[src/rtl/cmd_scheduler_pkg.sv]
// Shared state enum, command encodings and ASCII command bytes
// for the command scheduler.
package cmd_scheduler_pkg;

    typedef enum logic [1:0] {
        IDLE  = 2'd0,
        POP   = 2'd1,
        ISSUE = 2'd2,
        GAP   = 2'd3
    } state_t;

    // One-hot command: bit0 clear, bit1 run, bit2 mode.
    typedef logic [2:0] cmd_t;

    localparam cmd_t CMD_CLEAR = 3'b001;
    localparam cmd_t CMD_RUN   = 3'b010;
    localparam cmd_t CMD_MODE  = 3'b100;

    localparam logic [7:0] CMD_RUN_CHAR   = 8'h72;
    localparam logic [7:0] CMD_CLEAR_CHAR = 8'h63;
    localparam logic [7:0] CMD_MODE_CHAR  = 8'h6D;

    // Fixed issue priority: clear > run > mode.
    function automatic cmd_t pick_cmd(input cmd_t pend);
        cmd_t c;
        c = '0;
        if (pend[0])      c = CMD_CLEAR;
        else if (pend[1]) c = CMD_RUN;
        else if (pend[2]) c = CMD_MODE;
        return c;
    endfunction

endpackage

[src/rtl/cmd_scheduler_decode.sv]
// Combinational UART byte decoder: one-hot command plus unknown flag.
module cmd_decode
    import cmd_scheduler_pkg::*;
(
    input  logic [7:0] data_i,
    output cmd_t       cmd_o,
    output logic       unknown_o
);

    always_comb begin
        cmd_o     = '0;
        unknown_o = 1'b0;
        unique case (1'b1)
            (data_i == CMD_RUN_CHAR):   cmd_o = CMD_RUN;
            (data_i == CMD_CLEAR_CHAR): cmd_o = CMD_CLEAR;
            (data_i == CMD_MODE_CHAR):  cmd_o = CMD_MODE;
            default:                    unknown_o = 1'b1;
        endcase
    end

endmodule

[src/rtl/cmd_scheduler.sv]
// Merges button pulses and UART command bytes into spaced command pulses.
// Define CMD_SCHEDULER_ERR_EN to add o_err / err_cnt for unknown bytes.
module cmd_scheduler
    import cmd_scheduler_pkg::*;
#(
    parameter int unsigned GAP_CYCLES = 2
) (
    input  logic       clk,
    input  logic       rst,
    input  logic       btn_run,
    input  logic       btn_clear,
    input  logic       btn_mode,
    input  logic       rx_empty,
    input  logic [7:0] rx_data,
    output logic       rx_pop,
    output logic       o_run,
    output logic       o_clear,
    output logic       o_mode,
`ifdef CMD_SCHEDULER_ERR_EN
    output logic       o_err,
    output logic [7:0] err_cnt,
`endif
    output logic       o_busy
);

    localparam logic [3:0] GAP_LAST = 4'(GAP_CYCLES - 1);

    state_t     state_q, state_d;
    cmd_t       pend_q, pend_d;
    cmd_t       cmd_q, cmd_d;
    logic [3:0] gap_cnt_q, gap_cnt_d;
    logic       rx_pop_q, rx_pop_d;
    logic       busy_q, busy_d;
    cmd_t       dec_cmd, uart_set, clr_set;
    logic       dec_unknown;

    cmd_decode u_decode (
        .data_i    (rx_data),
        .cmd_o     (dec_cmd),
        .unknown_o (dec_unknown)
    );

    always_comb begin
        state_d   = state_q;
        gap_cnt_d = gap_cnt_q;
        uart_set  = (state_q == POP && !dec_unknown) ? dec_cmd : '0;
        clr_set   = (state_q == ISSUE) ? cmd_q : '0;
        // Sets are OR-ed after the clear so a same-cycle set survives.
        pend_d    = (pend_q & ~clr_set) | uart_set
                  | {btn_mode, btn_run, btn_clear};
        case (state_q)
            IDLE: begin
                if (pend_q != '0)   state_d = ISSUE;
                else if (!rx_empty) state_d = POP;
            end
            POP:   state_d = IDLE;
            ISSUE: begin
                state_d   = (GAP_CYCLES == 0) ? IDLE : GAP;
                gap_cnt_d = '0;
            end
            GAP: begin
                if (gap_cnt_q == GAP_LAST) state_d = IDLE;
                else gap_cnt_d = gap_cnt_q + 4'd1;
            end
            default: state_d = IDLE;
        endcase
        cmd_d    = (state_d == ISSUE) ? pick_cmd(pend_q) : '0;
        rx_pop_d = (state_d == POP);
        busy_d   = (state_d != IDLE) || (pend_d != '0);
    end

    always_ff @(posedge clk) begin
        if (rst) begin
            state_q   <= IDLE;
            pend_q    <= '0;
            cmd_q     <= '0;
            gap_cnt_q <= '0;
            rx_pop_q  <= 1'b0;
            busy_q    <= 1'b0;
        end else begin
            state_q   <= state_d;
            pend_q    <= pend_d;
            cmd_q     <= cmd_d;
            gap_cnt_q <= gap_cnt_d;
            rx_pop_q  <= rx_pop_d;
            busy_q    <= busy_d;
        end
    end

    assign rx_pop  = rx_pop_q;
    assign o_clear = cmd_q[0];
    assign o_run   = cmd_q[1];
    assign o_mode  = cmd_q[2];
    assign o_busy  = busy_q;

`ifdef CMD_SCHEDULER_ERR_EN
    logic       o_err_q, o_err_d;
    logic [7:0] err_cnt_q, err_cnt_d;

    always_comb begin
        o_err_d   = (state_q == POP) && dec_unknown;
        err_cnt_d = err_cnt_q;
        if (o_err_d && err_cnt_q != 8'hFF) err_cnt_d = err_cnt_q + 8'd1;
    end

    always_ff @(posedge clk) begin
        if (rst) begin
            o_err_q   <= 1'b0;
            err_cnt_q <= '0;
        end else begin
            o_err_q   <= o_err_d;
            err_cnt_q <= err_cnt_d;
        end
    end

    assign o_err   = o_err_q;
    assign err_cnt = err_cnt_q;
`endif

endmodule

[config.mk]
export PLATFORM = ihp-sg13g2
export DESIGN_NAME = cmd_scheduler
export DESIGN_NICKNAME = d
export VERILOG_FILES = /design/src/rtl/cmd_scheduler_pkg.sv /design/src/rtl/cmd_scheduler_decode.sv /design/src/rtl/cmd_scheduler.sv
export SDC_FILE = /design/constraint.sdc
export NUM_CORES = 1
export LEC_CHECK = 0
export ABC_AREA = 1
export BUFFER_PORTS_ARGS = -buffer_cell sg13g2_buf_2
export CORE_AREA = 20 20 83 86
export DETAILED_ROUTE_END_ITERATION = 16
export DIE_AREA = 0 0 103 106
export HOLD_SLACK_MARGIN = 0.1
export MAX_ROUTING_LAYER = Metal4
export PLACE_DENSITY = 0.56
export SLEW_MARGIN = 40
export SYNTH_ARGS = -nofsm -noshare
export SYNTH_HDL_FRONTEND = slang
export SYNTH_SLANG_ARGS = --single-unit
[constraint.sdc]
create_clock -name clk -period 0.9 [get_ports clk]
set_input_delay 0.045 -clock clk [delete_from_list [all_inputs] [get_ports clk]]
set_output_delay 0.045 -clock clk [all_outputs]
set_load 0.01 [all_outputs]
### Word level (Yosys, flattened, before mapping)

Index checks and enable logic that the tools add are counted.

| word-level totals | value |
|---|---|
| register bits | 14 |
| input bits | 14 |
| output and inout bits | 5 |
| word-level logic and storage cells | 48 |

| cells by class | value |
|---|---|
| add/subtract/negate cells | 1 |
| eq/ne operators | 10 |
| mux-type cells | 12 |
| bitwise operators | 5 |
| reductions and logical operators | 12 |

Operators by type and width:

| kind | count |
|---|---|
| $eq A8 B7 Y1 const B | 3 |
| $mux W3 | 3 |
| $pmux W3 S3 | 1 |
| $mux W2 | 4 |
| $pmux W2 S4 | 1 |
| $pmux W4 S2 | 1 |
| $eq A2 B2 Y1 const B | 3 |
| $or A3 B3 Y3 | 2 |
| $reduce_bool A3 Y1 | 2 |
| $reduce_or A3 Y1 | 2 |
| $add A4 B1 Y4 const B | 1 |
| $eq A2 B1 Y1 const B | 2 |
| $eq A4 B1 Y1 const B | 1 |
| $mux W4 | 1 |
| $reduce_bool A2 Y1 | 2 |
| $reduce_or A4 Y1 | 1 |
| $and A3 B3 Y3 | 1 |
| $not A3 Y3 | 1 |
| $logic_not A2 Y1 | 1 |
| $ne A2 B2 Y1 const B | 1 |
| $reduce_and A2 Y1 | 1 |
| $reduce_or A2 Y1 | 1 |
| $logic_and A1 B1 Y1 | 1 |
| $logic_or A1 B1 Y1 | 1 |
| other kinds (2) | 2 |

### Logic depth before layout (Yosys ltp)

Gate-level depths: netlist of run 1.

| logic depth | value |
|---|---|
| depth in word-level cells | 8 |
| gate-level depth with buffers | 9 |
| depth with buffers taken out | 9 |

### Modules after synthesis

A second synthesis of run 1 with hierarchy kept.

| unflattened totals | value |
|---|---|
| cell total of the unflattened synthesis | 95 |
| area, all modules | 1,415.2 µm² |

By module, submodules not included:

| module | times used | cells an instance | area an instance (µm²) | sequential area each (µm²) |
|---|---|---|---|---|
| cmd_scheduler | 1 | 78 | 1,266.5 | 685.8 |
| cmd_decode | 1 | 17 | 148.8 | 0.0 |

### Least setup slack after synthesis of run 1

OpenSTA, ideal clock, no wires.

| timing | value |
|---|---|
| kind | register to register |
| start | register state_q[1] |
| end | register busy_q, in the netlist o_busy |
| library setup time | 0.118 ns |
| data arrival time | 0.661 ns |
| required time | 0.782 ns |
| path slack | 0.121 ns |
| cell stages (with the launch flop) | 8 |
| buffers on the path | 0 |
| period minus slack after synthesis | 0.779 ns |
| cells stage by stage | dfrbpq_1 -> nand2_2 -> o21ai_1 -> nand2b_1 -> nor2_1 -> nand2_1 -> nor2b_1 -> nor2b_1 |

| on the way | value |
|---|---|
| longest elaborated chain between the ends | 8 |
| elaborated cells on any way between the ends | 18 |
| classes of those cells | 3 x eq/ne; 6 x mux; 4 x bitwise; 5 x reduce/logical |

Ends and longest elaborated chain:

| element | RTL line | text |
|---|---|---|
| start, declared | cmd_scheduler.sv:28 | `state_t state_q, state_d;` |
| start signal, assigned | cmd_scheduler.sv:81 | `state_q <= state_d;` |
| $eq A2 B2 Y1 | cmd_scheduler.sv:47, cmd_scheduler.sv:51 |  |
| $mux W3 | cmd_scheduler.sv:47 | `clr_set = (state_q == ISSUE) ? cmd_q : '0;` |
| $not A3 Y3 | cmd_scheduler.sv:49 | `pend_d = (pend_q & ~clr_set) \| uart_set` |
| $and A3 B3 Y3 | cmd_scheduler.sv:49 |  |
| $or A3 B3 Y3 | cmd_scheduler.sv:49 |  |
| $or A3 B3 Y3 | cmd_scheduler.sv:50 | `\| {btn_mode, btn_run, btn_clear};` |
| $reduce_bool A3 Y1 | cmd_scheduler.sv:69 | `busy_d = (state_d != IDLE) \|\| (pend_d != '0);` |
| $logic_or A1 B1 Y1 (*) | cmd_scheduler.sv:69 |  |
| end signal, assigned | cmd_scheduler.sv:86 | `busy_q <= busy_d;` |
| end, declared | cmd_scheduler.sv:33 | `logic busy_q, busy_d;` |

Mark *: on every way between the ends. The rest lies on a longest branch, timed or not.
A chain may end at the register's enable or synchronous reset.

### Worst setup path after layout of run 1

Ends and elaborated chain as after synthesis.

==> results of run 1 <==
-- cells in the final DEF (no fill, tap or decap), drive strengths merged, types with 4 or more instances in the layout --
master and instances:
a21oi 7, nand3 7, buf 24, tiehi 14, nor3 4, dfrbpq 14, inv 18, nand2 13
nor2 20
-- critical path, delay by kind of cell (launching register included) --
family	cells	cell delay (ns)
buffers and inverters	1	0.04
flip-flops	1	0.23
AND/OR/NAND/NOR	7	0.47
-- path summary, 6_finish.rpt --
| check | from | to | slack (ns) | cells past startpoint |
|---|---|---|---|---|
| hold / removal | rx_empty | rx_pop | 0.13 | 5 |
| setup reg to reg | state_q[1] | o_busy | 0.05 | 8 |
| setup / recovery | state_q[1] | o_busy | 0.05 | 8 |
| hold reg to reg | pend_q[0] | cmd_q[1] | 0.29 | 1 |
-- where the power goes --
part / internal [uW] / switching (uW)
Combinational: 82.4 / 92.7
Clock: 67.1 / 116
Sequential: 883 / 22.9
Total: 1030 / 231
-- area by class of cell --
class,instances,area share [%]
tie,14,5.83
sequential,14,39.8
timing repair buffer,23,13.4
multi-input combinational,64,32.8
clock buffer,3,1.56
inverter,18,6.56
-- registers in the layout, indices dropped and copies added (netlist names) --
signal     cells
cmd_q          3
o_busy         1
gap_cnt_q      4
state_q        2
pend_q         3
rx_pop         1
-- cell families (layout without fill, tap and decap cells) --
| group | after synthesis | in the layout | synth area share [%] |
|---|---|---|---|
| and+or+nand+nor | 53 | 53 | 33.4 |
| buffers and inverters | 19 | 44 | 8.58 |
| DFF | 14 | 14 | 49.9 |
| AOI/OAI and AO/OA | 10 | 10 | 6.60 |
| other | 1 | 14 | 0.528 |
| xor gates and xnor gates | 1 | 1 | 1.06 |
-- stage by stage --
stage                     TNS [ns]  instance area (um2)  setup WS (ns)  hold WS, ns  util (%)
final                            0                 1740         0.0507        0.135      46.2
after global routing       -0.0465                 1740        -0.0194        0.136      46.2
after global placement           0                 1640         0.0311        0.211      43.5
after detailed placement         0                 1640        0.00918        0.204      43.5
after floorplan                  0                 1470          0.121        0.189         -
after CTS                        0                 1700        0.00855        0.122      45.0
-- routing by layer --
metal	part of all wire [%]	vias up	GRT usage (%)
Metal1	-	376	-
Metal2	65	253	9.98
Metal3	33	8	4.38
Metal4	1.8	0	0
Metal5	0	-	-
-- repair_timing --
action | 4_1_cts | 5_1_grt
setup buffers | 0 | 1
gates resized for setup | 0 | 10
hold endpoints to repair | 4 | 0
hold buffers | 2 | 0
endpoints found under the setup margin | 0 | 7
==> results by group, run 1 <==
Setup path
  – Critical-path cell list: inv_2 -> nand2_1 -> nor2_2 -> nand2_1 -> nor2_2 -> nor3_1 -> nor2b_1 -> nor2b_1
  – Critical path type: flip-flop to flip-flop
  – Arr. time, crit path: 0.91 ns
  – Startpoint types: flip-flop
  – Crit path capture type: flip-flop
  – Required @ worst endpoint: 0.96 ns
  – Critical Path Max Stage Delay: 0.23 ns
  – CP max-delay cell: dfrbpq_2
  – Maximum fanout along the worst path: 6

Clock tree
  – CTS Sinks: 14
  – Worst skew pair latency: 0.17 ns
  – H-tree Lvls: 1
  – Cts bufs inserted: 3
  – Clock root buffer: buf_2
  – Maximum buffer depth of the clock tree: 2
  – TritonCTS clock tree: built
  – Register clock-pin slew on the reported worst setup and hold paths: 0.07 ns

Synth
  – Sequential share of the synthesized area: 49.9%
  – Yosys reg bits: 14
  – Synth Flop Type: dfrbpq_1
  – Post-synth top cells: nor2_1, inv_1, dfrbpq_1
  – Synth warn: 1
  – Number of distinct library cells after synthesis: 19
  – Syn Inst Count: 98
  – Top-count cell post-synth: nor2_1
  – Cell Area, Synth: 1380 um2
  – Top cells by area, synth: dfrbpq_1, nor2_1, inv_1
  – Top cell type's share of synthesized area: 49.9%
  – Yosys top cell by area: dfrbpq_1
  – Avg Inst Size Synth: 14.0 um2

Placed design
  – Placer Congestion: 0.580
  – Port Buffers: 18
  – HPWL Detailed: 2100 um
  – Placed cells: 130

Detailed routing
  – Post-route DRC: 0
  – WL Metal4: 44 um
  – Wl on Metal2: 1580 um
  – Pre-antenna DRT Iters: 4
  – Antenna viol nets, final: 0
  – Metal3 wire len: 789 um
  – Vias per inst: 4.68
  – Drt wl/cell: 17.8 um
  – Routed wire length: 2410 um
  – DRT iter0 DRCs: 24
  – Routed via count: 637

Floorplanning
  – Initial Util: 36.4%
  – Tap Cells: 0
  – Die Footprint: 10,900 um2
  – Std-Cell Rows: 16
  – Core area: 3770 um2
  – Die Width: 103 um
  – Die Span Y: 106 um
  – Io pins: 19

Pwr
  – Maximum VDD drop: 0.00669 V
  – Cell Pwr Density: 726 nW/um2
  – Lkg Pwr: 0.133 uW
  – Total power: 1260 uW

Final layout
  – Register area: 693 um2
  – Area of the multi-input gates: 572 um2
  – Antenna diodes: 0
  – Non-filler cells in the finished layout: 136
  – Nets: 152
  – Fillers: 243
  – Proportion of layout cells with a drive suffix above 1: 30.1%
  – Synth-to-Final Area Change: 26.6%

Timing
  – Fin crit share: 94.4%
  – Measured slew at the worst slew-check pin: 0.187 ns
  – FMAX: 1.18 GHz
  – Minimum clock period: 0.849 ns
  – Final setup viols: 0
  – Slew Limit Fails: 0
  – Max-fanout violation count: 0
  – Hold Violations, Final: 0
  – RSZ-0062 raised after global routing: yes
  – Relative slew margins: 92.5%
  – Final Skew: 0.00175 ns

GRT
  – Initial antenna violation count: 0
  – Pin count of the biggest net entering global routing: 8
  – First-pass GRT wire length: 3920 um
  – Gr ovfl total: 0
  – GRT Total Usage: 4.74%
  – Vias in the first global route: 677

Worst hold path
  – Hold Crit Class: input port to flip-flop

Job
  – Max Cap Viol: 0

Status
  – Status: completed
Power figures use the tool's default switching activity.
==> inputs of run 2 (changes only) <==
PLACE_DENSITY = 0.63   (was 0.56)
SKIP_LAST_GASP = 1   (was not set)
==> run 2 against run 1 <==
Effect of this change:
- clock-buffer cell count did not move
- fmax up 1.1%
- routed wire length rose by 2.1%
- clock power barely moved
- setup slack better by 0.0096 ns
- critical endpoint unchanged
- largest cell class unchanged
==> results by group, run 2 (same netlist as run 1, synthesis figures left out) <==
Status
  – Status: completed

Final layout
  – Most common cell after layout, fill and taps aside: buf_2
  – Nets: 152
  – Max FFs per register: 4
  – Synth-to-Final Area Change: 29.0%
  – Register area: 697 um2
  – Area of the multi-input gates: 611 um2
  – Final Cell Area: 1770 um2
  – Largest regs: gap_cnt_q: 4 flops, cmd_q: 3 flops, pend_q: 3 flops
  – Proportion of layout cells with a drive suffix above 1: 38.2%
  – Most frequent cells in the layout: buf_2, tiehi, inv_1, nor2_1
  – Fillers: 250
  – Antenna diodes: 0
  – Most flops, register: gap_cnt_q

Floorplanning
  – Io pins: 19
  – Std-Cell Rows: 16
  – Die Span Y: 106 um
  – Die Width: 103 um
  – Tap Cells: 0
  – Core area: 3770 um2
  – Initial Util: 36.4%
  – Die Footprint: 10,900 um2

Timing
  – Relative slew margins: 92.3%
  – Final Skew: 0.00478 ns
  – Hold Violations, Final: 0
  – Max-fanout violation count: 0
  – RSZ-0062 raised after global routing: yes
  – FMAX: 1.19 GHz
  – Setup_tns: 0 ns
  – Final setup viols: 0
  – Measured slew at the worst slew-check pin: 0.193 ns
  – Minimum clock period: 0.840 ns
  – Slew Limit Fails: 0
  – Setup ws final: 0.0603 ns
  – Fin crit share: 93.3%

GRT
  – First-pass GRT wire length: 4070 um
  – Gr ovfl total: 0
  – GRT Total Usage: 4.91%
  – Pin count of the biggest net entering global routing: 8
  – Initial antenna violation count: 0
  – Vias in the first global route: 711

Clock tree
  – TritonCTS clock tree: built
  – Worst skew pair latency: 0.17 ns
  – CTS Sinks: 14
  – Maximum buffer depth of the clock tree: 2
  – H-tree Lvls: 1
  – Cts bufs inserted: 3
  – Clock root buffer: buf_2
  – Register clock-pin slew on the reported worst setup and hold paths: 0.08 ns

Pwr
  – Cell Pwr Density: 716 nW/um2
  – Combinational power share: 14.0%
  – Sequential power share: 71.6%
  – Maximum VDD drop: 0.00472 V
  – Clock power frac: 14.4%
  – Lkg Pwr: 0.129 uW
  – Sw frac: 18.9%
  – Internal: 1030 uW
  – Net Switching: 240 uW

Detailed routing
  – Vias per inst: 4.82
  – Post-route DRC: 0
  – Drt wl/cell: 18.1 um
  – Routed via count: 655
  – Routed wire length: 2470 um
  – Antenna viol nets, final: 0
  – DRT iter0 DRCs: 45
  – Pre-antenna DRT Iters: 4

Setup path
  – Startpoint types: flip-flop
  – Maximum fanout along the worst path: 3
  – Arr. time, crit path: 0.91 ns
  – Critical path type: flip-flop to flip-flop
  – Required @ worst endpoint: 0.97 ns
  – Crit path capture type: flip-flop

Job
  – Max Cap Viol: 0

Placed design
  – Port Buffers: 18
  – Placer Congestion: 0.627
  – Worst setup slack after placement: -0.00608 ns
  – HPWL Detailed: 2140 um
  – Post-DP Area: 1640 um2

Worst hold path
  – Hold Crit Class: input port to flip-flop
==> run 2: cell type report <==
| type | count | area share [%] |
|---|---|---|
| repair buffers | 23 | 12.4 |
| clock buffers | 3 | 1.53 |
| flip-flops and latches | 14 | 39.3 |
| inverters | 18 | 6.65 |
| multi-input cells | 64 | 34.5 |
| tie cells | 14 | 5.73 |
==> run 2: routing by layer <==
metal / part of all wire (%) / wire length, um / track usage (%) / up-vias
Metal1: - / - / - / 376
Metal5: 0 / 0 / - / -
Metal2: 62 / 1540 / 9.61 / 273
Metal3: 37 / 906 / 5.07 / 6
Metal4: 0.93 / 23 / 0 / 0
==> run 2: power by group through the flow <==
| stage | combinational, uW | clock (uW) | sequential (uW) |
|---|---|---|---|
| 6_report | 178 | 183 | 910 |
| 5_1_grt | 200 | 216 | 911 |
| 3_3_place_gp | 153 | 0 | 918 |
| 4_1_cts | 160 | 197 | 902 |
| 2_1_floorplan | 100 | 0 | 915 |
| 3_5_place_dp | 154 | 0 | 919 |
==> run 2: critical path, cell delays in order, from the launching register on <==
cell and delay (ns):
dfrbpq_2 0.21, inv_2 0.04, nand3b_1 0.15, nand2_2 0.08
nand2_2 0.06, nor2_2 0.06, nand2_2 0.05, nor2b_2 0.05
nor2b_1 0.03
==> run 2: final timing paths <==
path              startpoint        end  slack, ns  depth (start not counted)
hold / removal       btn_run  pend_q[1]       0.15                          4
hold reg to reg    pend_q[0]   cmd_q[1]       0.30                          1
setup reg to reg   pend_q[0]     o_busy       0.06                          8
setup / recovery   pend_q[0]     o_busy       0.06                          8
==> run 2: repair_timing <==
action,CTS,global route
gates cloned,0,0
resized for setup,1,20
endpoints found under the setup margin,3,7
setup buffers,0,1
pin swaps,0,4
hold buffers,2,0
endpoints found under the hold margin,5,0
==> run 2: stage by stage <==
| stage | utilization [%] | instances | power, uW | hold slack (ns) |
|---|---|---|---|---|
| 5_1_grt | 47.0 | 136 | 1330 | 0.144 |
| 3_5_place_dp | 43.5 | 130 | 1070 | 0.220 |
| 4_1_cts | 45.1 | 135 | 1260 | 0.132 |
| 2_1_floorplan | - | 111 | 1020 | 0.189 |
| 3_3_place_gp | 43.5 | 130 | 1070 | 0.224 |
| 6_report | 47.0 | 136 | 1270 | 0.149 |
==> inputs of run 3 (changes only) <==
BUFFER_PORTS_ARGS = -buffer_cell sg13g2_buf_1   (was -buffer_cell sg13g2_buf_2)
==> run 3 against run 2 <==
Effect of this change:
- clock-buffer cell count unchanged
- largest cell class unchanged
- fmax is 6.3% lower
- worst hold slack worse by 0.00082 ns
- via count increased by 1.1%
- sequential share of layout area grew 0.82 points
- die area stayed put
- clock skew up 0.0033 ns
- clock power barely moved
- critical endpoint unchanged
- first-iteration DRC count shrank 42%
- sequential power hardly changed
- cell area decreased by 2.0%
- largest power group unchanged
==> results by group, run 3 (same netlist as run 1, synthesis figures left out) <==
Floorplanning
  – Die Footprint: 10,900 um2
  – Std-Cell Rows: 16
  – Core area: 3770 um2
  – Io pins: 19
  – Initial Util: 36.4%
  – Die Span Y: 106 um
  – Die Width: 103 um
  – Tap Cells: 0

Placed design
  – HPWL Detailed: 2090 um
  – Port Buffers: 18
  – Placed cells: 130
  – Placer Congestion: 0.623
  – Worst setup slack after placement: 0.00912 ns

Timing
  – Slew Limit Fails: 0
  – Final Skew: 0.00804 ns
  – Setup ws final: 0.00347 ns
  – FMAX: 1.12 GHz
  – Max-fanout violation count: 0
  – Fin crit share: 99.6%
  – Final setup viols: 0
  – RSZ-0062 raised after global routing: yes
  – Relative slew margins: 92.6%
  – Hold_ws: 0.149 ns
  – Hold Violations, Final: 0
  – Minimum clock period: 0.897 ns
  – Measured slew at the worst slew-check pin: 0.186 ns

Setup path
  – CP delay by family, top: simple AND/OR/NAND/NOR gates
  – Critical-path cell list: buf_1 -> nand3_1 -> nand2_1 -> nand2b_1 -> nor3_2 -> nor2b_2 -> nor2b_1
  – Worst Path Buf+Inv: 1
  – Crit path capture type: flip-flop
  – FF-to-FF setup slack: 0.003 ns
  – Maximum fanout along the worst path: 6
  – Required @ worst endpoint: 0.96 ns
  – Critical path depth: 7
  – Arr. time, crit path: 0.96 ns
  – Worst reg2reg path depth: 7
  – RR Endpoint: o_busy
  – Crit path from: state_q[1]
  – Critical path type: flip-flop to flip-flop
  – Setup crit end: o_busy
  – RR Startpoint: state_q[1]
  – CP max-delay cell: dfrbpq_2
  – Startpoint types: flip-flop
  – Critical Path Max Stage Delay: 0.25 ns

GRT
  – Pin count of the biggest net entering global routing: 8
  – Gr ovfl total: 0
  – GRT Total Usage: 4.87%
  – Vias in the first global route: 673
  – First-pass GRT wire length: 4080 um
  – Initial antenna violation count: 0

Detailed routing
  – Routed wire length: 2560 um
  – Vias per inst: 4.83
  – DRT iter0 DRCs: 26
  – Drt wl/cell: 18.7 um
  – Pre-antenna DRT Iters: 4
  – Post-route DRC: 0
  – Antenna viol nets, final: 0
  – Routed via count: 662

Clock tree
  – Worst skew pair latency: 0.17 ns
  – TritonCTS clock tree: built
  – H-tree Lvls: 1
  – CTS Sinks: 14
  – Cts bufs inserted: 3
  – Clock root buffer: buf_2
  – Register clock-pin slew on the reported worst setup and hold paths: 0.08 ns
  – Maximum buffer depth of the clock tree: 2

Job
  – Max Cap Viol: 0

Final layout
  – Synth-to-Final Area Change: 26.4%
  – Max FFs per register: 4
  – Most frequent cells in the layout: buf_1, inv_1, tiehi, nor2_1, dfrbpq_1
  – Nets: 153
  – Antenna diodes: 0
  – Most common cell after layout, fill and taps aside: buf_1
  – Proportion of layout cells with a drive suffix above 1: 22.6%
  – Largest regs: gap_cnt_q: 4 flops, cmd_q: 3 flops, pend_q: 3 flops
  – Non-filler cells in the finished layout: 137
  – Most flops, register: gap_cnt_q

Status
  – Status: completed

Pwr
  – Total power: 1260 uW
  – Lkg Pwr: 0.128 uW
  – Cell Pwr Density: 723 nW/um2
  – Maximum VDD drop: 0.00234 V

Worst hold path
  – Hold Crit Class: input port to flip-flop
## run 3: cell types whose count changed in the layout (fill, tap and decap cells not counted), sizes merged
| cell | before | now |
|---|---|---|
| buf | 24 | 25 |
## run 3: routing by layer
layer | GRT usage [%] | routed length [um] | vias up
Metal5 | - | 0 | -
Metal4 | 0 | 47 | 0
Metal3 | 4.64 | 923 | 7
Metal2 | 10.1 | 1590 | 274
Metal1 | - | - | 381
## run 3: worst min path at each step
stage                  start         to  depth (start not counted)
floorplan           btn_mode  pend_q[2]                          2
global placement    btn_mode  pend_q[2]                          3
detailed placement  btn_mode  pend_q[2]                          3
CTS                 rx_empty     rx_pop                          5
global route        rx_empty     rx_pop                          5
finish              rx_empty     rx_pop                          5
## run 3: stage by stage
step                instance area [um2]  util (%)  TNS (ns)
floorplan                          1470         -         0
global placement                   1610      42.6         0
detailed placement                 1610      42.6         0
CTS                                1670      44.2         0
global route                       1740      46.1    -0.103
finish                             1740      46.1         0
## run 3: timing repair
item / CTS / global route
gates resized for setup: 1 / 16
pin swaps: 0 / 7
setup buffers: 0 / 2
endpoints found under the hold margin: 4 / 0
hold buffers: 2 / 0
endpoints found under the setup margin: 2 / 6
## run 3: final cells by class
cell class | instances | area (um2)
clock buffers | 3 | 27.2
fillers | 253 | 2040
inverters | 18 | 111
multi-input cells | 64 | 608
flip-flops and latches | 14 | 697
tie cells | 14 | 102
repair buffers | 24 | 194
## run 3: worst reg2reg max path: cells and delay by family, from the launching register on
kind	cells	stage delay, ns
and+or+nand+nor	6	0.46
DFF	1	0.25
buffers and inverters	1	0.09
## run 3: where the power goes
group	internal, uW	switching [uW]
Clock	67.1	116
Sequential	884	24.6
Combinational	69.3	96.5
Total	1020	237
